The PDK used here is IHP SG13G2 with a modified .lib file: the timing, capacitance and power values were changed, while the .lef, .gds and wire RC files are unchanged. All results below are for the modified .lib, and differ from what the original PDK gives.

`src/rtl/fwd_hazard_if.sv`:
```
// ID-stage request and forwarding/stall response bundle for fwd_hazard_ctrl.
// The decoder side uses master; the controller uses slave.
interface fwd_hazard_if #(
  parameter int unsigned REG_AW = 3,
  parameter int unsigned CNT_W  = 16
);
  logic              id_valid;
  logic [REG_AW-1:0] id_rs1;
  logic [REG_AW-1:0] id_rs2;
  logic              id_rs1_used;
  logic              id_rs2_used;
  logic [REG_AW-1:0] id_rd;
  logic              id_we;
  logic              id_is_load;
  logic              flush;
  logic [1:0]        sel_a;
  logic [1:0]        sel_b;
  logic              stall;
  logic [CNT_W-1:0]  stall_cnt;

  modport master (
    output id_valid, id_rs1, id_rs2, id_rs1_used, id_rs2_used, id_rd, id_we, id_is_load, flush,
    input  sel_a, sel_b, stall, stall_cnt
  );

  modport slave (
    input  id_valid, id_rs1, id_rs2, id_rs1_used, id_rs2_used, id_rd, id_we, id_is_load, flush,
    output sel_a, sel_b, stall, stall_cnt
  );
endinterface

```
`src/rtl/fwd_hazard_ctrl.sv`:
```
// Operand forwarding select and load-use stall generation for the instruction entering EX.
// Tracks EX and MEM destination records; selects are registered, stall is combinational.
module fwd_hazard_ctrl #(
  parameter int unsigned REG_AW = 3,
  parameter int unsigned CNT_W  = 16
) (
  input logic          clk,
  input logic          rst_n,
  fwd_hazard_if.slave  bus
);

  // MEM needs no load flag: MEM/WB forwarding already carries load data.
  logic              ex_v_q, ex_v_d;
  logic              ex_ld_q, ex_ld_d;
  logic [REG_AW-1:0] ex_rd_q, ex_rd_d;
  logic              mem_v_q;
  logic [REG_AW-1:0] mem_rd_q;
  logic [1:0]        sel_a_q, sel_a_d;
  logic [1:0]        sel_b_q, sel_b_d;
  logic [CNT_W-1:0]  cnt_q, cnt_d;

  logic match_ex1, match_ex2, match_mem1, match_mem2;
  logic stall, load_ex;

  always_comb begin
    match_ex1  = bus.id_rs1_used & ex_v_q  & (ex_rd_q  == bus.id_rs1) & (bus.id_rs1 != '0);
    match_ex2  = bus.id_rs2_used & ex_v_q  & (ex_rd_q  == bus.id_rs2) & (bus.id_rs2 != '0);
    match_mem1 = bus.id_rs1_used & mem_v_q & (mem_rd_q == bus.id_rs1) & (bus.id_rs1 != '0);
    match_mem2 = bus.id_rs2_used & mem_v_q & (mem_rd_q == bus.id_rs2) & (bus.id_rs2 != '0);
    stall      = bus.id_valid & ~bus.flush & (match_ex1 | match_ex2) & ex_ld_q;
    load_ex    = bus.id_valid & ~stall & ~bus.flush;
  end

  always_comb begin
    ex_v_d  = load_ex & bus.id_we & (bus.id_rd != '0);
    ex_ld_d = load_ex & bus.id_is_load;
    ex_rd_d = bus.id_rd;
    sel_a_d = 2'b00;
    sel_b_d = 2'b00;
    if (load_ex) begin
      // Newest producer wins: EX record before MEM record.
      if (match_ex1)       sel_a_d = 2'b01;
      else if (match_mem1) sel_a_d = 2'b10;
      if (match_ex2)       sel_b_d = 2'b01;
      else if (match_mem2) sel_b_d = 2'b10;
    end
    cnt_d = cnt_q;
    if (stall && (cnt_q != '1)) cnt_d = cnt_q + CNT_W'(1);
  end

  always_ff @(posedge clk or negedge rst_n) begin
    if (!rst_n) begin
      ex_v_q   <= 1'b0;
      ex_ld_q  <= 1'b0;
      ex_rd_q  <= '0;
      mem_v_q  <= 1'b0;
      mem_rd_q <= '0;
      sel_a_q  <= 2'b00;
      sel_b_q  <= 2'b00;
      cnt_q    <= '0;
    end else begin
      ex_v_q   <= ex_v_d;
      ex_ld_q  <= ex_ld_d;
      ex_rd_q  <= ex_rd_d;
      mem_v_q  <= ex_v_q;
      mem_rd_q <= ex_rd_q;
      sel_a_q  <= sel_a_d;
      sel_b_q  <= sel_b_d;
      cnt_q    <= cnt_d;
    end
  end

  assign bus.stall     = stall;
  assign bus.sel_a     = sel_a_q;
  assign bus.sel_b     = sel_b_q;
  assign bus.stall_cnt = cnt_q;

endmodule

```
`src/flat_wrapper.sv`:
```
// flat-port wrapper written by rule: the top's interface ports become plain ports
module fwd_hazard_ctrl_flat 
#(
  parameter int unsigned REG_AW = 3,
  parameter int unsigned CNT_W  = 16
)
  (clk, rst_n, bus_id_valid, bus_id_rs1, bus_id_rs2, bus_id_rs1_used, bus_id_rs2_used, bus_id_rd, bus_id_we, bus_id_is_load, bus_flush, bus_sel_a, bus_sel_b, bus_stall, bus_stall_cnt);
  fwd_hazard_if #(.REG_AW(REG_AW), .CNT_W(CNT_W)) bus_i ();
  input logic clk;
  input logic rst_n;
  input wire logic [$bits(bus_i.id_valid)-1:0] bus_id_valid;
  input wire logic [$bits(bus_i.id_rs1)-1:0] bus_id_rs1;
  input wire logic [$bits(bus_i.id_rs2)-1:0] bus_id_rs2;
  input wire logic [$bits(bus_i.id_rs1_used)-1:0] bus_id_rs1_used;
  input wire logic [$bits(bus_i.id_rs2_used)-1:0] bus_id_rs2_used;
  input wire logic [$bits(bus_i.id_rd)-1:0] bus_id_rd;
  input wire logic [$bits(bus_i.id_we)-1:0] bus_id_we;
  input wire logic [$bits(bus_i.id_is_load)-1:0] bus_id_is_load;
  input wire logic [$bits(bus_i.flush)-1:0] bus_flush;
  output wire logic [$bits(bus_i.sel_a)-1:0] bus_sel_a;
  output wire logic [$bits(bus_i.sel_b)-1:0] bus_sel_b;
  output wire logic [$bits(bus_i.stall)-1:0] bus_stall;
  output wire logic [$bits(bus_i.stall_cnt)-1:0] bus_stall_cnt;
  assign bus_i.id_valid = bus_id_valid;
  assign bus_i.id_rs1 = bus_id_rs1;
  assign bus_i.id_rs2 = bus_id_rs2;
  assign bus_i.id_rs1_used = bus_id_rs1_used;
  assign bus_i.id_rs2_used = bus_id_rs2_used;
  assign bus_i.id_rd = bus_id_rd;
  assign bus_i.id_we = bus_id_we;
  assign bus_i.id_is_load = bus_id_is_load;
  assign bus_i.flush = bus_flush;
  assign bus_sel_a = bus_i.sel_a;
  assign bus_sel_b = bus_i.sel_b;
  assign bus_stall = bus_i.stall;
  assign bus_stall_cnt = bus_i.stall_cnt;
  fwd_hazard_ctrl #(.REG_AW(REG_AW), .CNT_W(CNT_W)) u_core (.clk(clk), .rst_n(rst_n), .bus(bus_i));
endmodule
```
`config.mk`:
```
export PLATFORM = ihp-sg13g2
export DESIGN_NAME = fwd_hazard_ctrl_flat
export DESIGN_NICKNAME = d
export VERILOG_FILES = /design/src/rtl/fwd_hazard_if.sv /design/src/rtl/fwd_hazard_ctrl.sv /design/src/flat_wrapper.sv
export SDC_FILE = /design/constraint.sdc
export NUM_CORES = 1
export LEC_CHECK = 0
export BUFFER_PORTS_ARGS = -buffer_cell sg13g2_buf_2
export CAP_MARGIN = 25
export CORE_MARGIN = 17
export CORE_UTILIZATION = 55
export CTS_BUF_LIST = sg13g2_buf_4 sg13g2_buf_8
export DETAILED_ROUTE_END_ITERATION = 10
export LIB_FILES = /design/modified/sg13g2_stdcell_typ_1p20V_25C.lib
export PLACE_DENSITY_LB_ADDON = 0.05
export SYNTH_ARGS = -nofsm -noshare
export SYNTH_HDL_FRONTEND = slang
export SYNTH_SLANG_ARGS = --single-unit
```
`constraint.sdc`:
```
create_clock -name clk -period 1.35 [get_ports clk]
set_clock_uncertainty 0.2 [all_clocks]
set_input_delay 0.135 -clock clk [delete_from_list [all_inputs] [get_ports clk]]
set_output_delay 0.135 -clock clk [all_outputs]
set_load 0.1 [all_outputs]
```
`ihp-sg13g2_excerpts/config.mk`:
```
# Excerpt of ihp-sg13g2/config.mk
# A value set with ?= is a default, which the design's own settings replace.
export DONT_USE_CELLS += \
sg13g2_lgcp_1 \
sg13g2_sighold \
sg13g2_slgcp_1 \
sg13g2_dfrbp_2
export MIN_ROUTING_LAYER    ?= Metal2
export MAX_ROUTING_LAYER    ?= Metal5
```
`ihp-sg13g2_excerpts/tech.lef`:
```
# Excerpt of ihp-sg13g2/lef/sg13g2_tech.lef
LAYER Metal2
  TYPE ROUTING ;
  DIRECTION VERTICAL ;
  PITCH 0.48 ;
  WIDTH 0.20 ;
END Metal2
LAYER Metal3
  TYPE ROUTING ;
  DIRECTION HORIZONTAL ;
  PITCH 0.42 ;
  WIDTH 0.20 ;
END Metal3
LAYER Metal4
  TYPE ROUTING ;
  DIRECTION VERTICAL ;
  PITCH 0.48 ;
  WIDTH 0.20 ;
END Metal4
LAYER Metal5
  TYPE ROUTING ;
  DIRECTION HORIZONTAL ;
  PITCH 0.42 ;
  WIDTH 0.20 ;
END Metal5
# Excerpt of ihp-sg13g2/lef/sg13g2_stdcell.lef
SITE CoreSite
  CLASS CORE ;
  SIZE 0.48 BY 3.78 ;
END CoreSite
```
`ihp-sg13g2_excerpts/setRC.tcl`:
```
# Excerpt of ihp-sg13g2/setRC.tcl
# Resistance in kohm and capacitance in pF, per um of wire. Final timing uses extracted values instead.
set_layer_rc -layer Metal2 -resistance 2.53519E-03 -capacitance 1.69121E-04
set_layer_rc -layer Metal3 -resistance 1.54329E-03 -capacitance 1.82832E-04
set_layer_rc -layer Metal4 -resistance 6.31424E-04 -capacitance 1.66454E-04
set_layer_rc -layer Metal5 -resistance 6.84051E-04 -capacitance 8.57431E-05
set_wire_rc -signal -resistance 2.07259E-03 -capacitance 1.73072E-04
set_wire_rc -clock -resistance 2.48603E-03 -capacitance 1.44812E-04
```
`ihp-sg13g2_excerpts/modified/cells.lib`:
```
/* modified .lib (not the original values) */
/* An excerpt, not the whole library; the values are the modified ones that the flow read. Cells:
   for some kinds of gate, the type with the most total area after synthesis of the first run. It
   also covers part of the worst setup path after layout of the first run. Delay tables are given
   for some arcs of that path, cut to the rows and columns near its slews and loads. Of an arc's
   conditions, only those that set its delay on the path are kept. Further tables are examples, with
   their first few index points only. Everything else is left out. */
/* /design/modified/sg13g2_stdcell_typ_1p20V_25C.lib (modified) */
library (sg13g2_stdcell_typ_1p20V_25C) {
  delay_model : table_lookup;
  capacitive_load_unit (1,pf);
  leakage_power_unit : "1pW";
  time_unit : "1ns";
  voltage_unit : "1V";
  nom_voltage : 1.2;
  power_lut_template (POWER_7x7ds1) {
    variable_1 : input_transition_time;
    variable_2 : total_output_net_capacitance;
  }
  lu_table_template (TIMING_DELAY_7x7ds1) {
    variable_1 : input_net_transition;
    variable_2 : total_output_net_capacitance;
  }
  power_lut_template (passive_POWER_7x1ds1) {
    variable_1 : input_transition_time;
  }
  cell (sg13g2_a21o_1) {
    area : 12.7008;
    cell_leakage_power : 319.758;
    pin (X) {
      direction : "output";
      function : "((A1*A2)+B1)";
      max_capacitance : 0.3;
    }
    pin (A1) {
      direction : "input";
      capacitance : 0.00222842;
      rise_capacitance : 0.00222218;
      fall_capacitance : 0.00223466;
    }
    pin (A2) {
      direction : "input";
      capacitance : 0.00230202;
      rise_capacitance : 0.00233814;
      fall_capacitance : 0.00226589;
    }
    pin (B1) {
      direction : "input";
      capacitance : 0.00215794;
      rise_capacitance : 0.00221069;
      fall_capacitance : 0.00210519;
    }
  }
  cell (sg13g2_a22oi_1) {
    area : 10.8486;
    pin (Y) {
      direction : "output";
      function : "!((A1*A2)+(B1*B2))";
      max_capacitance : 0.3;
      timing () {
        related_pin : "B1";
        timing_sense : negative_unate;
        timing_type : combinational;
        when : "(A1 * !A2)";
        cell_fall (TIMING_DELAY_7x7ds1) {
          index_1 ("0.0186, 0.0966");
          index_2 ("0.001, 0.0234");
          values ( \
            "0.02986, 0.100717", \
            "0.0494562, 0.129029" \
          );
        }
      }
    }
    pin (A1) {
      direction : "input";
      capacitance : 0.00254496;
      rise_capacitance : 0.00252607;
      fall_capacitance : 0.00256385;
    }
    pin (A2) {
      direction : "input";
      capacitance : 0.00253847;
      rise_capacitance : 0.00258059;
      fall_capacitance : 0.00249635;
    }
    pin (B1) {
      direction : "input";
      capacitance : 0.00249105;
      rise_capacitance : 0.00260354;
      fall_capacitance : 0.00237857;
    }
    pin (B2) {
      direction : "input";
      capacitance : 0.00247262;
      rise_capacitance : 0.00252461;
      fall_capacitance : 0.00242064;
    }
  }
  cell (sg13g2_and4_1) {
    area : 14.5152;
    cell_leakage_power : 174.695;
    pin (X) {
      direction : "output";
      function : "(A*B*C*D)";
      max_capacitance : 0.3;
    }
    pin (A) {
      direction : "input";
      capacitance : 0.00163514;
      rise_capacitance : 0.00162592;
      fall_capacitance : 0.00164437;
    }
    pin (B) {
      direction : "input";
      capacitance : 0.0017221;
      rise_capacitance : 0.00174588;
      fall_capacitance : 0.0016983;
    }
    pin (C) {
      direction : "input";
      capacitance : 0.00171892;
      rise_capacitance : 0.00174913;
      fall_capacitance : 0.00168871;
    }
    pin (D) {
      direction : "input";
      capacitance : 0.00172441;
      rise_capacitance : 0.00176114;
      fall_capacitance : 0.00168768;
    }
  }
  cell (sg13g2_and4_2) {
    area : 16.3296;
    pin (X) {
      direction : "output";
      function : "(A*B*C*D)";
      max_capacitance : 0.6;
      timing () {
        related_pin : "B";
        timing_sense : positive_unate;
        timing_type : combinational;
        cell_rise (TIMING_DELAY_7x7ds1) {
          index_1 ("0.0186, 0.0966");
          index_2 ("0.001, 0.0468");
          values ( \
            "0.0997427, 0.16343", \
            "0.119536, 0.183182" \
          );
        }
      }
    }
    pin (A) {
      direction : "input";
      capacitance : 0.00163783;
      rise_capacitance : 0.00163182;
      fall_capacitance : 0.00164386;
    }
    pin (B) {
      direction : "input";
      capacitance : 0.00171988;
      rise_capacitance : 0.00174689;
      fall_capacitance : 0.00169288;
    }
    pin (C) {
      direction : "input";
      capacitance : 0.00171837;
      rise_capacitance : 0.00175177;
      fall_capacitance : 0.00168497;
    }
    pin (D) {
      direction : "input";
      capacitance : 0.001723;
      rise_capacitance : 0.00176289;
      fall_capacitance : 0.00168311;
    }
  }
  cell (sg13g2_buf_2) {
    area : 9.072;
    pin (X) {
      direction : "output";
      function : "A";
      max_capacitance : 0.6;
      timing () {
        related_pin : "A";
        timing_sense : positive_unate;
        timing_type : combinational;
        cell_rise (TIMING_DELAY_7x7ds1) {
          index_1 ("0.0186, 0.0966");
          index_2 ("0.001, 0.0468, 0.078");
          values ( \
            "0.0560683, 0.126202, 0.169967", \
            "0.0935084, 0.164723, 0.20844" \
          );
        }
      }
    }
    pin (A) {
      direction : "input";
      capacitance : 0.00240972;
      rise_capacitance : 0.00244996;
      fall_capacitance : 0.00236948;
    }
  }
  cell (sg13g2_buf_8) {
    area : 23.5872;
    cell_leakage_power : 997.474;
    pin (X) {
      direction : "output";
      function : "A";
      max_capacitance : 2.4;
      timing () {
        related_pin : "A";
        timing_sense : positive_unate;
        timing_type : combinational;
        cell_rise (TIMING_DELAY_7x7ds1) {
          index_1 ("0.0186, 0.0966");
          index_2 ("0.001, 0.1872, 0.312");
          values ( \
            "0.0558704, 0.128711, 0.172578", \
            "0.0936785, 0.167695, 0.211413" \
          );
        }
      }
    }
    pin (A) {
      direction : "input";
      capacitance : 0.00788052;
      rise_capacitance : 0.00801214;
      fall_capacitance : 0.0077489;
    }
  }
  cell (sg13g2_dfrbpq_1) {
    area : 48.9888;
    cell_leakage_power : 888.298;
    pin (Q) {
      direction : "output";
      function : "IQ";
      max_capacitance : 0.3;
      timing () {
        related_pin : "CLK";
        timing_sense : non_unate;
        timing_type : rising_edge;
        cell_rise (TIMING_DELAY_7x7ds1) {
          index_1 ("0.0186, 0.0966");
          index_2 ("0.001, 0.0234");
          values ( \
            "0.117234, 0.166167", \
            "0.145412, 0.194776" \
          );
        }
      }
    }
    pin (CLK) {
      direction : "input";
      capacitance : 0.00191108;
      rise_capacitance : 0.00204885;
      fall_capacitance : 0.00175034;
      internal_power () {
        rise_power (passive_POWER_7x1ds1) {
          index_1 ("0.0186, 0.0966");
          values ( \
            "0.0195528, 0.0188691" \
          );
        }
      }
    }
    pin (D) {
      direction : "input";
      capacitance : 0.000979538;
      rise_capacitance : 0.000972576;
      fall_capacitance : 0.000986507;
    }
    pin (RESET_B) {
      direction : "input";
      capacitance : 0.0035098;
      rise_capacitance : 0.00351665;
      fall_capacitance : 0.00350408;
    }
    ff (IQ,IQN) {
      clear : "RESET_B'";
      clocked_on : "CLK";
      next_state : "D";
    }
  }
  cell (sg13g2_dlygate4sd3_1) {
    area : 16.3296;
    pin (X) {
      direction : "output";
      function : "A";
      max_capacitance : 0.3;
      timing () {
        related_pin : "A";
        timing_sense : positive_unate;
        timing_type : combinational;
        cell_rise (TIMING_DELAY_7x7ds1) {
          index_1 ("0.0186, 0.0966");
          index_2 ("0.001, 0.0234, 0.039");
          values ( \
            "0.345051, 0.422955, 0.467798", \
            "0.385669, 0.463611, 0.508373" \
          );
        }
      }
    }
    pin (A) {
      direction : "input";
      capacitance : 0.00138161;
      rise_capacitance : 0.00136451;
      fall_capacitance : 0.00139872;
    }
  }
  cell (sg13g2_inv_1) {
    area : 5.4432;
    cell_leakage_power : 108.996;
    pin (Y) {
      direction : "output";
      function : "!(A)";
      max_capacitance : 0.3;
      timing () {
        related_pin : "A";
        timing_sense : negative_unate;
        timing_type : combinational;
        cell_rise (TIMING_DELAY_7x7ds1) {
          index_1 ("0.0186, 0.0966, 0.174");
          index_2 ("0.001, 0.0234, 0.039");
          values ( \
            "0.0178913, 0.0738603, 0.111479", \
            "0.0346551, 0.11082, 0.149938", \
            "0.0430296, 0.140096, 0.183776" \
          );
        }
      }
    }
    pin (A) {
      direction : "input";
      capacitance : 0.00235131;
      rise_capacitance : 0.00239374;
      fall_capacitance : 0.00230888;
    }
  }
  cell (sg13g2_mux2_1) {
    area : 18.144;
    cell_leakage_power : 487.751;
    pin (X) {
      direction : "output";
      function : "(!S*A0)+(S*A1)";
      max_capacitance : 0.3;
      timing () {
        related_pin : "A0";
        timing_sense : positive_unate;
        timing_type : combinational;
        cell_rise (TIMING_DELAY_7x7ds1) {
          index_1 ("0.0186, 0.0966");
          index_2 ("0.001, 0.0234");
          values ( \
            "0.0536561, 0.101618", \
            "0.0777754, 0.125964" \
          );
        }
      }
    }
    pin (A0) {
      direction : "input";
      capacitance : 0.00247469;
      rise_capacitance : 0.00251248;
      fall_capacitance : 0.00243689;
    }
    pin (A1) {
      direction : "input";
      capacitance : 0.0025673;
      rise_capacitance : 0.00260494;
      fall_capacitance : 0.00252966;
    }
    pin (S) {
      direction : "input";
      capacitance : 0.00449478;
      rise_capacitance : 0.00453597;
      fall_capacitance : 0.00445359;
    }
  }
  cell (sg13g2_nand4_1) {
    area : 10.8864;
    cell_leakage_power : 175.818;
    pin (Y) {
      direction : "output";
      function : "!(A*B*C*D)";
      max_capacitance : 0.3;
      timing () {
        related_pin : "A";
        timing_sense : negative_unate;
        timing_type : combinational;
        cell_rise (TIMING_DELAY_7x7ds1) {
          index_1 ("0.0186, 0.0966");
          index_2 ("0.001, 0.0234, 0.039");
          values ( \
            "0.0196232, 0.0653417, 0.0964721", \
            "0.0378182, 0.0964786, 0.128549" \
          );
        }
      }
    }
    pin (A) {
      direction : "input";
      capacitance : 0.00272748;
      rise_capacitance : 0.00275735;
      fall_capacitance : 0.0026976;
    }
    pin (B) {
      direction : "input";
      capacitance : 0.00285982;
      rise_capacitance : 0.00295163;
      fall_capacitance : 0.00276801;
    }
    pin (C) {
      direction : "input";
      capacitance : 0.00287762;
      rise_capacitance : 0.0029815;
      fall_capacitance : 0.00277373;
    }
    pin (D) {
      direction : "input";
      capacitance : 0.00284937;
      rise_capacitance : 0.00296521;
      fall_capacitance : 0.00273355;
    }
  }
  cell (sg13g2_nor2_2) {
    area : 10.8864;
    pin (Y) {
      direction : "output";
      function : "!(A+B)";
      max_capacitance : 0.3;
      timing () {
        related_pin : "B";
        timing_sense : negative_unate;
        timing_type : combinational;
        cell_rise (TIMING_DELAY_7x7ds1) {
          index_1 ("0.0186, 0.0966");
          index_2 ("0.001, 0.0234");
          values ( \
            "0.0267124, 0.0854128", \
            "0.044363, 0.114588" \
          );
        }
      }
    }
    pin (A) {
      direction : "input";
      capacitance : 0.00464266;
      rise_capacitance : 0.00460608;
      fall_capacitance : 0.00467923;
    }
    pin (B) {
      direction : "input";
      capacitance : 0.00448346;
      rise_capacitance : 0.0046009;
      fall_capacitance : 0.00436601;
    }
  }
  cell (sg13g2_nor3_2) {
    area : 16.3296;
    cell_leakage_power : 330.564;
    pin (Y) {
      direction : "output";
      function : "!(A+B+C)";
      max_capacitance : 0.6;
      internal_power () {
        related_pin : "C";
        rise_power (POWER_7x7ds1) {
          index_1 ("0.0186, 0.0966");
          index_2 ("0.001, 0.0468");
          values ( \
            "0.00725255, 0.00822386", \
            "0.00703086, 0.00766127" \
          );
        }
      }
    }
    pin (A) {
      direction : "input";
      capacitance : 0.00460775;
      rise_capacitance : 0.00455513;
      fall_capacitance : 0.00466038;
    }
    pin (B) {
      direction : "input";
      capacitance : 0.00460144;
      rise_capacitance : 0.00460012;
      fall_capacitance : 0.00460275;
    }
    pin (C) {
      direction : "input";
      capacitance : 0.00445748;
      rise_capacitance : 0.00459452;
      fall_capacitance : 0.00432043;
    }
  }
  cell (sg13g2_o21ai_1) {
    area : 9.072;
    cell_leakage_power : 272.276;
    pin (Y) {
      direction : "output";
      function : "!((A1+A2)*B1)";
      max_capacitance : 0.3;
      timing () {
        related_pin : "A1";
        timing_sense : negative_unate;
        timing_type : combinational;
        cell_rise (TIMING_DELAY_7x7ds1) {
          index_1 ("0.0186, 0.0966");
          index_2 ("0.001, 0.0234");
          values ( \
            "0.0748625, 0.250462", \
            "0.10679, 0.286756" \
          );
        }
      }
    }
    pin (A1) {
      direction : "input";
      capacitance : 0.00246123;
      rise_capacitance : 0.00252885;
      fall_capacitance : 0.00239361;
    }
    pin (A2) {
      direction : "input";
      capacitance : 0.00243864;
      rise_capacitance : 0.0025751;
      fall_capacitance : 0.00230217;
    }
    pin (B1) {
      direction : "input";
      capacitance : 0.00234303;
      rise_capacitance : 0.00240872;
      fall_capacitance : 0.00227734;
    }
  }
  cell (sg13g2_or4_1) {
    area : 14.5152;
    cell_leakage_power : 202.298;
    pin (X) {
      direction : "output";
      function : "(A+B+C+D)";
      max_capacitance : 0.3;
      timing () {
        related_pin : "A";
        timing_sense : positive_unate;
        timing_type : combinational;
        cell_rise (TIMING_DELAY_7x7ds1) {
          index_1 ("0.0186, 0.0966, 0.174");
          index_2 ("0.001, 0.0234, 0.039");
          values ( \
            "0.0493115, 0.100149, 0.132404", \
            "0.0807599, 0.131486, 0.163752", \
            "0.102491, 0.154119, 0.186268" \
          );
        }
      }
    }
    pin (A) {
      direction : "input";
      capacitance : 0.00251021;
      rise_capacitance : 0.00252299;
      fall_capacitance : 0.00249744;
    }
    pin (B) {
      direction : "input";
      capacitance : 0.00242224;
      rise_capacitance : 0.00245628;
      fall_capacitance : 0.0023882;
    }
    pin (C) {
      direction : "input";
      capacitance : 0.00239046;
      rise_capacitance : 0.00243991;
      fall_capacitance : 0.00234102;
    }
    pin (D) {
      direction : "input";
      capacitance : 0.00231082;
      rise_capacitance : 0.00241197;
      fall_capacitance : 0.00220967;
    }
  }
  cell (sg13g2_xor2_1) {
    area : 14.5152;
    cell_leakage_power : 321.582;
    pin (X) {
      direction : "output";
      function : "(A^B)";
      max_capacitance : 0.3;
      timing () {
        related_pin : "A";
        timing_sense : non_unate;
        timing_type : combinational;
        cell_rise (TIMING_DELAY_7x7ds1) {
          index_1 ("0.0186, 0.0966");
          index_2 ("0.001, 0.0234, 0.039");
          values ( \
            "0.0557899, 0.181134, 0.266981", \
            "0.0829726, 0.212579, 0.298706" \
          );
        }
      }
      internal_power () {
        related_pin : "B";
        rise_power (POWER_7x7ds1) {
          index_1 ("0.0186, 0.0966, 0.174");
          index_2 ("0.001, 0.0234, 0.039");
          values ( \
            "0.00756998, 0.00712394, 0.00689333", \
            "0.0068276, 0.00676847, 0.00661947", \
            "0.00666179, 0.00668436, 0.00657501" \
          );
        }
      }
    }
    pin (A) {
      direction : "input";
      capacitance : 0.00568782;
      rise_capacitance : 0.00575551;
      fall_capacitance : 0.00562011;
    }
    pin (B) {
      direction : "input";
      capacitance : 0.00508425;
      rise_capacitance : 0.0051646;
      fall_capacitance : 0.00500391;
    }
  }
}
```
(results with the modified .lib)
# The excerpt's cells in the synthesized netlist of the first run
[synth_cell_usage] lib_cell="dfrbpq_1" n=29 total_area_um2=1420.7
[synth_cell_usage] lib_cell="xor2_1" n=16 total_area_um2=232.2
[synth_cell_usage] lib_cell="nor3_2" n=8 total_area_um2=130.6
[synth_cell_usage] lib_cell="nand4_1" n=9 total_area_um2=98.0
[synth_cell_usage] lib_cell="and4_1" n=3 total_area_um2=43.5
[synth_cell_usage] lib_cell="mux2_1" n=2 total_area_um2=36.3
[synth_cell_usage] lib_cell="o21ai_1" n=4 total_area_um2=36.3
[synth_cell_usage] lib_cell="inv_1" n=5 total_area_um2=27.2
[synth_cell_usage] lib_cell="a21o_1" n=2 total_area_um2=25.4
[synth_cell_usage] lib_cell="buf_8" n=1 total_area_um2=23.6
[synth_cell_usage] lib_cell="and4_2" n=1 total_area_um2=16.3
[synth_cell_usage] lib_cell="or4_1" n=1 total_area_um2=14.5
[synth_cell_usage] lib_cell="a22oi_1" n=1 total_area_um2=10.8
[synth_cell_usage] lib_cell="types not in the excerpt (15)" n=62 total_area_um2=591.5
[synth_cell_usage] lib_cell="total" n=144 total_area_um2=2707.0

# Cell delays on the worst setup path of the routed design of the first run
# With extracted wires. A load is pins plus wire; the timer also models wire resistance, so a delay can differ from the table's value at that load.
[layout_launch] kind="input-to-output" input_arrival_ns=0.1350
[layout_arcs] lib_cell="buf_2" pins="A->X" edges="rise->rise" input_wire_delay_ns=0.0000 in_slew_ns=0.0001 load_pF=0.0036 cell_delay_ns=0.0512 t_out_ns=0.1862
[layout_arcs] lib_cell="dlygate4sd3_1" pins="A->X" edges="rise->rise" input_wire_delay_ns=0.0000 in_slew_ns=0.0189 load_pF=0.0084 cell_delay_ns=0.3709 t_out_ns=0.5572
[layout_arcs] lib_cell="and4_2" pins="B->X" edges="rise->rise" input_wire_delay_ns=0.0001 in_slew_ns=0.0537 load_pF=0.0081 cell_delay_ns=0.1185 t_out_ns=0.6758
[layout_arcs] lib_cell="a22oi_1" pins="B1->Y" edges="rise->fall" input_wire_delay_ns=0.0001 in_slew_ns=0.0326 load_pF=0.0137 cell_delay_ns=0.0744 t_out_ns=0.7503
[layout_arcs] lib_cell="buf_8" pins="A->X" edges="fall->fall" input_wire_delay_ns=0.0001 in_slew_ns=0.0954 load_pF=0.0265 cell_delay_ns=0.1087 t_out_ns=0.8590
[layout_arcs] lib_cell="nor2_2" pins="B->Y" edges="fall->rise" input_wire_delay_ns=0.0006 in_slew_ns=0.0275 load_pF=0.0102 cell_delay_ns=0.0534 t_out_ns=0.9130
[layout_arcs] lib_cell="buf_8" pins="A->X" edges="rise->rise" input_wire_delay_ns=0.0001 in_slew_ns=0.0514 load_pF=0.1021 cell_delay_ns=0.1108 t_out_ns=1.0240
[layout_path_end] arrival_time_ns=1.0251 t_required_ns=1.0150 path_slack_ns=-0.0101

(results with the modified .lib)
==> metrics.txt, run 1 <==
Vias/cell 5.839; Switching Power 0.2211 mW; Synth Area per Inst 18.80 um2; Layout area overhead 32.57%; failing checks setup timing; boundary pin count 38; Overall Global Routing Usage 7.162%; via count 1,308; warnings from Yosys 1; mapped cell area 2707 um2; Detailed Place HPWL 3843 um; fin. max-slew vios 0; global-route wire length before repair 8287 um; Num CTS Buffers 9; Max Buffers Root-to-Sink 2; H-tree lvl count 3; Metal4 Wirelength 140 um; Worst slew margin 91.20%; CP peak stage delay 0.37 ns; switching share of power 8.329%; floorplan row count 18; area leader, netlist dfrbpq_1; hold_ws 0.03107 ns; critical-path cell list buf_2 > dlygate4sd3_1 > and4_2 > a22oi_1 > buf_8 > nor2_2 > buf_8; LEAKAGE 152.7 nW; Comb pwr share 4.2%; Skew-Pair Late Insertion Delay 0.21 ns; Seq cells post-synth 29; initial antenna violation count 0; largest cells by area after synthesis dfrbpq_1 (52%), xor2_1 (8.6%), nor3_2 (4.8%); Post-synth top cells dfrbpq_1 (29), xor2_1 (16), nand2_1 (11); Int Pwr 2.433 mW; status finished, violations left; crit path time final 1.360 ns; maximum VDD drop 8.453 mV; Placeable Area 4736 um2; Sum Neg Setup Slack -0.01007 ns; Crit path max-delay family buffers and inverters; largest net degree at the start of global routing 9; endpoints failing setup 1; post-synthesis sequential area ratio 52.48%; Worst EP arrival 1.03 ns; Hold Vio Cnt, Final 0; global placement routability congestion 0.4892; CP required 1.01 ns; Max-Cap Viols 0; final worst setup slack -0.01007 ns; Layout Nets 240; type of destination of the critical path primary output; Netlist cell types 28; fin crit share 100.7%; Clock transition at path regs 0.03 ns; sequential share of power 78.2%; Clk network pwr share 17.6%; CP Launch Type input port; Synth top area share 52.48%; drt drc 0; CP max-delay cell dlygate4sd3_1; Overflow after GRT 0; Die H 104.2 um; Mapped Cells 144; WL/cell 23.71 um; Fmax 735.3 MHz; DR pass1 iterations 4; Slew @ Worst Pin 0.2205 ns; kind of critical path input port to primary output; CTS tree built; final WL 5312 um; vias in the first global route 1,328; most frequent CP cell buf_8; IO Port Bufs 37; max-fanout violation count 0; unrepaired setup endpoints after global routing yes; count leader, synth dfrbpq_1; P per Cell Area 739.7 nW/um2; Power, Total 2.655 mW; First DRT Iteration DRCs 52; Die X 104.2 um; crit path max fanout 7; Sink Count 29; crit path buf inv count 4; clk root buf buf_4; Post-synth top flop dfrbpq_1; Mapped Nets 161; Detail Route Antenna Nets 0; Metal3 WL post-DR 2200 um; full die area 10,850 um2; layout cell share with drive strength beyond 1 27.23%; starting density of the core 57.16%; Tap Cells 0; n_diodes 0; Hold Path Class register to register; Metal2 wire length 2972 um; final core utilization 75.79%
-- sequential cells by signal, indices dropped and copies added, names as in the netlist --
signal / flops
u_core.ex_rd_q: 3
u_core.ex_ld_q: 1
u_core.mem_rd_q: 3
u_core.mem_v_q: 1
u_core.bus.sel_b: 2
u_core.bus.stall_cnt: 16
u_core.ex_v_q: 1
u_core.bus.sel_a: 2
-- through the flow --
step,worst slack (ns),area (um2),std cells
final,-0.01007,3589,224
after global routing,-0.06544,3589,224
after CTS,0.0005744,3511,216
after detailed placement,0.05713,3097,188
after global placement,0.07915,3097,188
after floorplan,0.07052,2711,144
-- power groups by stage --
stage | Combinational [mW] | Sequential [mW] | Clock (mW)
6_report | 0.111 | 2.08 | 0.467
4_1_cts | 0.105 | 2.07 | 0.476
5_1_grt | 0.120 | 2.08 | 0.509
3_3_place_gp | 0.0774 | 2.09 | 0
2_1_floorplan | 0.0329 | 2.10 | 0
3_5_place_dp | 0.0800 | 2.09 | 0
-- path summary, 6_finish.rpt --
path / depth (start not counted) / startpoint / end / slack [ns]
worst min register to register: 1 / u_core.bus.stall_cnt[11] / u_core.bus.stall_cnt[11] / 0.03
worst max-delay path: 7 / bus_id_rs2_used / bus_stall / -0.01
worst max register to register: 6 / u_core.ex_rd_q[2] / u_core.bus.sel_b[1] / 0.04
min in group asynchronous: 2 / rst_n / u_core.bus.stall_cnt[0] / 0.26
max in group asynchronous: 3 / rst_n / u_core.ex_v_q / 0.47
worst min-delay path: 1 / u_core.bus.stall_cnt[11] / u_core.bus.stall_cnt[11] / 0.03
-- cells in the final DEF, fill, tap and decap left out, types with 3 or more instances in the layout --
cell and n:
nor2_1 6, xor2_1 16, nand2b_1 3, dlygate4sd3_1 17, nor2b_1 3, buf_4 10
o21ai_1 4, inv_1 8, nand4_1 9, dfrbpq_1 28, xnor2_1 5, nor3_1 10
nor3_2 8, and4_1 3, nand3_1 7, buf_1 16, buf_2 36, nand2_1 11
nor4_1 6
-- worst register-to-register path, stage delays in order (launching register included) --
cell	delay (ns)
dfrbpq_2	0.15
xor2_1	0.10
nor4_2	0.17
buf_1	0.11
nand3_1	0.06
and4_1	0.07
dlygate4sd3_1	0.36
-- cells by family after synthesis --
| logic type | Yosys count | synth area share (%) |
|---|---|---|
| buffers and inverters | 9 | 2.949 |
| AND/OR/NAND/NOR | 75 | 28.95 |
| multiplexers | 2 | 1.341 |
| AO/OA/AOI/OAI | 8 | 3.015 |
| flip-flops | 29 | 52.48 |
| XOR/XNOR | 21 | 11.26 |
-- routing by layer --
layer	share of wire (%)	global-route usage, %	up-vias
Metal1	-	-	697
Metal2	56	19.38	586
Metal3	41	10.38	25
Metal4	2.6	0.09079	0
Metal5	0	0	-
-- timing repair --
| action | in CTS | in global routing |
|---|---|---|
| endpoints found under the setup margin | 1 | 1 |
| hold endpoints to repair | 13 | 1 |
| resized for setup | 1 | 2 |
| pin swaps | 0 | 1 |
| hold buffers | 16 | 1 |
| setup buffers | 0 | 7 |
-- layout make-up --
class | count | area [um2]
sequential | 29 | 1422
multi-input combinational | 106 | 1210
fill | 204 | 1147
timing repair buffer | 72 | 782.0
clock buffer | 9 | 130.6
inverter | 5 | 27.22
clock inverter | 3 | 16.33
Note: power is estimated with default switching activity, not from simulation.
==> inputs of run 2 (changes only) <==
Settings changed: BUFFER_PORTS_ARGS -buffer_cell sg13g2_buf_2 to default, CORE_UTILIZATION 55 to 63, DONT_BUFFER_PORTS from default to 1.
(results with the modified .lib)
==> run 2 against run 1 <==
  * Sequential power about the same
  * Global-route usage rose by 0.61 points
  * Worst setup slack better by 0.017 ns
  * Non-clock buffer count shrank 22
  * Critical endpoint unchanged
  * The flow finishes with violations (hold timing)
  * Die area decreased by 8.6%
  * Highest routed layer unchanged
  * Routed wire length rose by 2.1%
  * Sequential share of layout area increased by 2.5 points
  * Utilization increased by 10 points
  * Critical path type unchanged
==> metrics.txt, run 2 (synthesis gave the netlist of run 1 again) <==
kind of critical path input port to primary output; fin crit share 99.45% (-1.3 points); Max Buffers Root-to-Sink 2 (unchanged); WL/cell 26.86 um (+13%); Overflow after GRT 0 (unchanged); starting density of the core 69.07% (+12 points); IO Port Bufs 0 (-100%); Placeable Area 3919 um2 (-17%); hold depth 4 (+3); Reg2Reg Depth 6 (unchanged); max FFs per register 16 (unchanged); maximum VDD drop 4.646 mV (-45%); Hold Path Class input port to register; Sink Count 29 (unchanged); Die X 99.55 um (-4.4%); Tap Cells 0 (unchanged); Max-Cap Viols 0 (unchanged); First DRT Iteration DRCs 119 (+130%); H-tree lvl count 3 (unchanged); Vias/cell 6.441 (+10%); boundary pin count 38 (unchanged); crit path buf inv count 3 (-1); Layout area overhead 24.80%; drt drc 0 (unchanged); floorplan row count 16 (-2); via count 1,301 (-0.54%); CP max-delay cell dlygate4sd3_1; R2R Path Start u_core.ex_rd_q[0]; Metal2 wire length 2769 um (-6.8%); Layout Nets 218 (-9.2%); Fmax 744.8 MHz (+1.3%); global-route wire length before repair 8244 um (-0.52%); global placement routability congestion 0.4991 (+2.0%); Worst Hold Path EP u_core.bus.stall_cnt[6]; unrepaired setup endpoints after global routing yes; Die H 99.55 um (-4.4%); final core utilization 86.20% (+10 points); Multi-input gate area 1217 um2 (+0.60%); hold_ws -0.03173 ns (-0.06279 ns); P per Cell Area 779.9 nW/um2 (+5.4%); Power, Total 2.635 mW (-0.75%); Detailed Place HPWL 3661 um (-4.7%); CP Launch Type input port; Hold Vio Cnt, Final 2 (+2); status finished, violations left; full die area 9910 um2 (-8.6%); Metal4 Wirelength 318 um (+130%); RR Endpoint u_core.bus.stall_cnt[4]; initial antenna violation count 0 (unchanged); crit path max fanout 7 (unchanged); n_diodes 0 (unchanged); Skew-Pair Late Insertion Delay 0.20 ns (about the same); final WL 5425 um (+2.1%); layout cell share with drive strength beyond 1 12.38% (-15 points); vias in the first global route 1,297 (-2.3%); type of destination of the critical path primary output; max-fanout violation count 0 (unchanged); Crit path max-delay family buffers and inverters; Hold Path Origin bus_id_valid; critical-path cell list dlygate4sd3_1 > nor2b_1 > nand2_1 > buf_1 > nor2_2 > buf_8; failing checks hold timing; CP peak stage delay 0.36 ns (about the same); Overall Global Routing Usage 7.767% (+0.61 points); LEAKAGE 94.03 nW (-38%); flop-to-flop setup slack 0.02 ns (-0.02 ns); # fillers 132 (-35%); clk root buf buf_4; DR pass1 iterations 4 (unchanged); fin. max-slew vios 0 (unchanged); largest net degree at the start of global routing 30 (+21); Slew @ Worst Pin 0.4562 ns (+0.2356 ns); endpoints failing setup 0 (-1); Clock transition at path regs 0.03 ns (about the same); Metal3 WL post-DR 2337 um (+6.2%); CTS tree built; CP required 1.01 ns (about the same); Worst slew margin 81.81% (-9.4 points); most frequent cells in the layout buf_1 (29), dfrbpq_1 (28), dlygate4sd3_1 (17); Worst EP arrival 1.01 ns (-0.02 ns); register area 1422 um2 (unchanged); commonest non-fill, non-tap cell in the layout buf_1; Num CTS Buffers 9 (unchanged); Detail Route Antenna Nets 0 (unchanged); crit path time final 1.343 ns (-0.01744 ns)
-- run 2: cell type report --
class                      count  area share, %
sequential                    29          42.11
clock buffer                   9          3.867
inverter                       5         0.8056
multi-input combinational    106          36.04
clock inverter                 3         0.4834
timing repair buffer          50          16.70
-- run 2: timing repair --
item / in CTS / in global routing
resized for setup: 1 / 5
hold buffers: 18 / 1
pin swaps: 0 / 2
endpoints found under the setup margin: 1 / 4
setup buffers: 1 / 3
hold endpoints to repair: 44 / 3
-- run 2: power breakdown --
group	switching, mW	total, mW	internal, mW
sequential	0.00995	2.08	2.07
combinational	0.0365	0.0904	0.0538
clock	0.168	0.468	0.300
-- run 2: worst reg2reg max path: cells and delay by family (launching register included) --
kind            cells  stage delay [ns]
compound gates      1             0.12
buf+inv             1             0.15
xor+xnor            2             0.24
simple gates        2             0.38
flops               1             0.15
-- run 2: stage by stage --
step	cells	hold WS (ns)	setup WS, ns	setup TNS, ns	area (um2)
6_report	202	-0.03173	0.007366	0	3378
5_1_grt	202	-0.02273	-0.05123	-0.1023	3378
4_1_cts	194	-0.04418	0.01716	0	3297
3_5_place_dp	163	-0.04055	0.05736	0	2840
3_3_place_gp	163	-0.04073	0.1593	0	2840
2_1_floorplan	144	-0.05406	0.07052	0	2711
-- run 2: worst max-delay path by stage --
stage | start | endpoint | slack, ns | cells after the start
detailed placement | u_core.ex_rd_q[0] | u_core.bus.stall_cnt[1] | 0.06 | 6
floorplan | u_core.bus.stall_cnt[1] | u_core.bus.stall_cnt[3] | 0.07 | 6
CTS | bus_flush | bus_stall | 0.02 | 6
finish | bus_flush | bus_stall | 0.007 | 6
global route | u_core.ex_rd_q[0] | bus_stall | -0.05 | 6
global placement | u_core.ex_rd_q[0] | bus_stall | 0.16 | 6
-- run 2: routing by layer --
layer	vias up	track usage, %	share of wire (%)
Metal1	649	-	-
Metal2	596	19.88	51
Metal3	56	11.86	43
Metal5	-	0	0
Metal4	0	0.3505	5.9
==> inputs of run 3 (changes only) <==
Clock period 1.35 ns to 1.4 ns, I/O delays scaled along.
(results with the modified .lib)
==> run 3 against run 2 <==
  * First-iteration DRC count up 9.2%
  * Largest power group unchanged
  * Power down 3.3%
  * Highest routed layer unchanged
  * The run now ends clean
  * Cell count down 0.50%
  * Non-clock buffer count down 1
==> metrics.txt, run 3 (synthesis gave the netlist of run 1 again) <==
commonest non-fill, non-tap cell in the layout buf_1; Metal3 WL post-DR 2330 um (-0.30%); type of destination of the critical path register; Metal4 Wirelength 182 um (-43%); Clock transition at path regs 0.04 ns (about the same); WL/cell 26.03 um (-3.1%); Layout area overhead 24.06%; Tap Cells 0 (unchanged); global-route wire length before repair 8056 um (-2.3%); P per Cell Area 758.6 nW/um2 (-2.7%); Sum Neg Setup Slack 0 ns (unchanged); starting density of the core 69.07% (unchanged); Hold Vio Cnt, Final 0 (-2); Die H 99.55 um (unchanged); global placement routability congestion 0.4977 (-0.28%); max FFs per register 16 (unchanged); max-fanout violation count 0 (unchanged); fin. max-slew vios 0 (unchanged); Sink Count 29 (unchanged); status finished clean; Vias/cell 6.378 (-0.97%); largest net degree at the start of global routing 30 (unchanged); drt drc 0 (unchanged); Skew-Pair Late Insertion Delay 0.21 ns (about the same); H-tree lvl count 3 (unchanged); floorplan row count 16 (unchanged); vias in the first global route 1,235 (-4.8%); # fillers 126 (-4.5%); Overall Global Routing Usage 7.735% (-0.033 points); Die X 99.55 um (unchanged); boundary pin count 38 (unchanged); CTS tree built; top sig layer Metal4; via count 1,282 (-1.5%); Fmax 735.4 MHz; initial antenna violation count 0 (unchanged); final WL 5232 um (-3.6%); crit path max fanout 4 (-3); clk root buf buf_4; IO Port Bufs 0 (unchanged); Detailed Place HPWL 3571 um (-2.5%); hold_ws 0.008035 ns (+0.03976 ns); endpoints failing setup 0 (unchanged); final worst setup slack 0.04027 ns (+0.03290 ns); CP required 1.30 ns (+0.29 ns); CP Launch Type register; maximum VDD drop 5.265 mV (+13%); LEAKAGE 99.38 nW (+5.7%); DP Worst Slack 0.1399 ns (+0.08252 ns); Detail Route Antenna Nets 0 (unchanged); Slew @ Worst Pin 0.4611 ns (+0.004934 ns); layout cell share with drive strength beyond 1 11.94% (-0.44 points); Worst slew margin 81.61% (-0.20 points); Overflow after GRT 0 (unchanged); Layout Nets 217 (-0.46%); First DRT Iteration DRCs 130 (+9.2%); Hold Path Class register to register; Placeable Area 3919 um2 (unchanged); Power, Total 2.548 mW (-3.3%); Max Buffers Root-to-Sink 2 (unchanged); crit path time final 1.360 ns; kind of critical path register to register; DR pass1 iterations 6 (+2); n_diodes 0 (unchanged); fin crit share 97.12%; Metal2 wire length 2719 um (-1.8%); Num CTS Buffers 9 (unchanged); Worst EP arrival 1.26 ns (+0.25 ns); most frequent cells in the layout buf_1 (29), dfrbpq_1 (28), dlygate4sd3_1 (18); Max-Cap Viols 0 (unchanged); full die area 9910 um2 (unchanged); unrepaired setup endpoints after global routing yes
[run 3: changes by cell type in the layout (fill, tap and decap cells not counted)]
cell / before / now
nor3_2: 9 / 8
dlygate4sd2_1: 2 / 0
nor3_1: 9 / 10
dlygate4sd3_1: 17 / 18
[run 3: path summary, 6_finish.rpt]
check	start	to	slack, ns	depth (start not counted)
max	u_core.ex_rd_q[0]	u_core.bus.sel_a[0]	0.04	6
min	u_core.mem_v_q	u_core.bus.sel_a[1]	0.008	2
max reg2reg	u_core.ex_rd_q[0]	u_core.bus.sel_a[0]	0.04	6
min reg2reg	u_core.mem_v_q	u_core.bus.sel_a[1]	0.008	2
max in group asynchronous	rst_n	u_core.bus.sel_a[1]	0.47	3
min in group asynchronous	rst_n	u_core.bus.stall_cnt[15]	0.47	3
[run 3: what timing repair did]
item | 4_1_cts | 5_1_grt
pin swaps | 0 | 1
endpoints found under the setup margin | 1 | 1
gates resized for setup | 2 | 3
hold buffers | 18 | 0
setup buffers | 0 | 4
hold endpoints to repair | 47 | 0
[run 3: layer usage]
| layer | up-vias | track usage, % |
|---|---|---|
| Metal4 | 0 | 0 |
| Metal3 | 33 | 11.71 |
| Metal2 | 602 | 20.28 |
| Metal5 | - | 0 |
| Metal1 | 647 | - |
[run 3: cell type report]
cell class                 count  area, um2  area share (%)
inverter                       5      27.22          0.8104
clock buffer                   9      130.6           3.890
sequential                    29       1422           42.36
clock inverter                 3      16.33          0.4862
multi-input combinational    106       1210           36.03
timing repair buffer          49      551.6           16.42
[run 3: worst max-delay path: stages, from the launching register on]
cell and delay [ns]:
dfrbpq_2 0.15, xor2_1 0.10, nor4_2 0.15, buf_1 0.11, nand2_1 0.06, dlygate4sd3_1 0.40
nor3_1 0.10
[run 3: where the power goes]
group	total, mW	switching, mW	internal [mW]
sequential	2.00	0.00974	1.99
clock	0.459	0.169	0.290
combinational	0.0868	0.0345	0.0522
[run 3: through the flow]
step,instances,util [%],cell area (um2)
global route,201,85.69,3358
global placement,162,72.08,2825
CTS,192,83.61,3277
floorplan,144,-,2711
detailed placement,162,72.08,2825
finish,201,85.69,3358
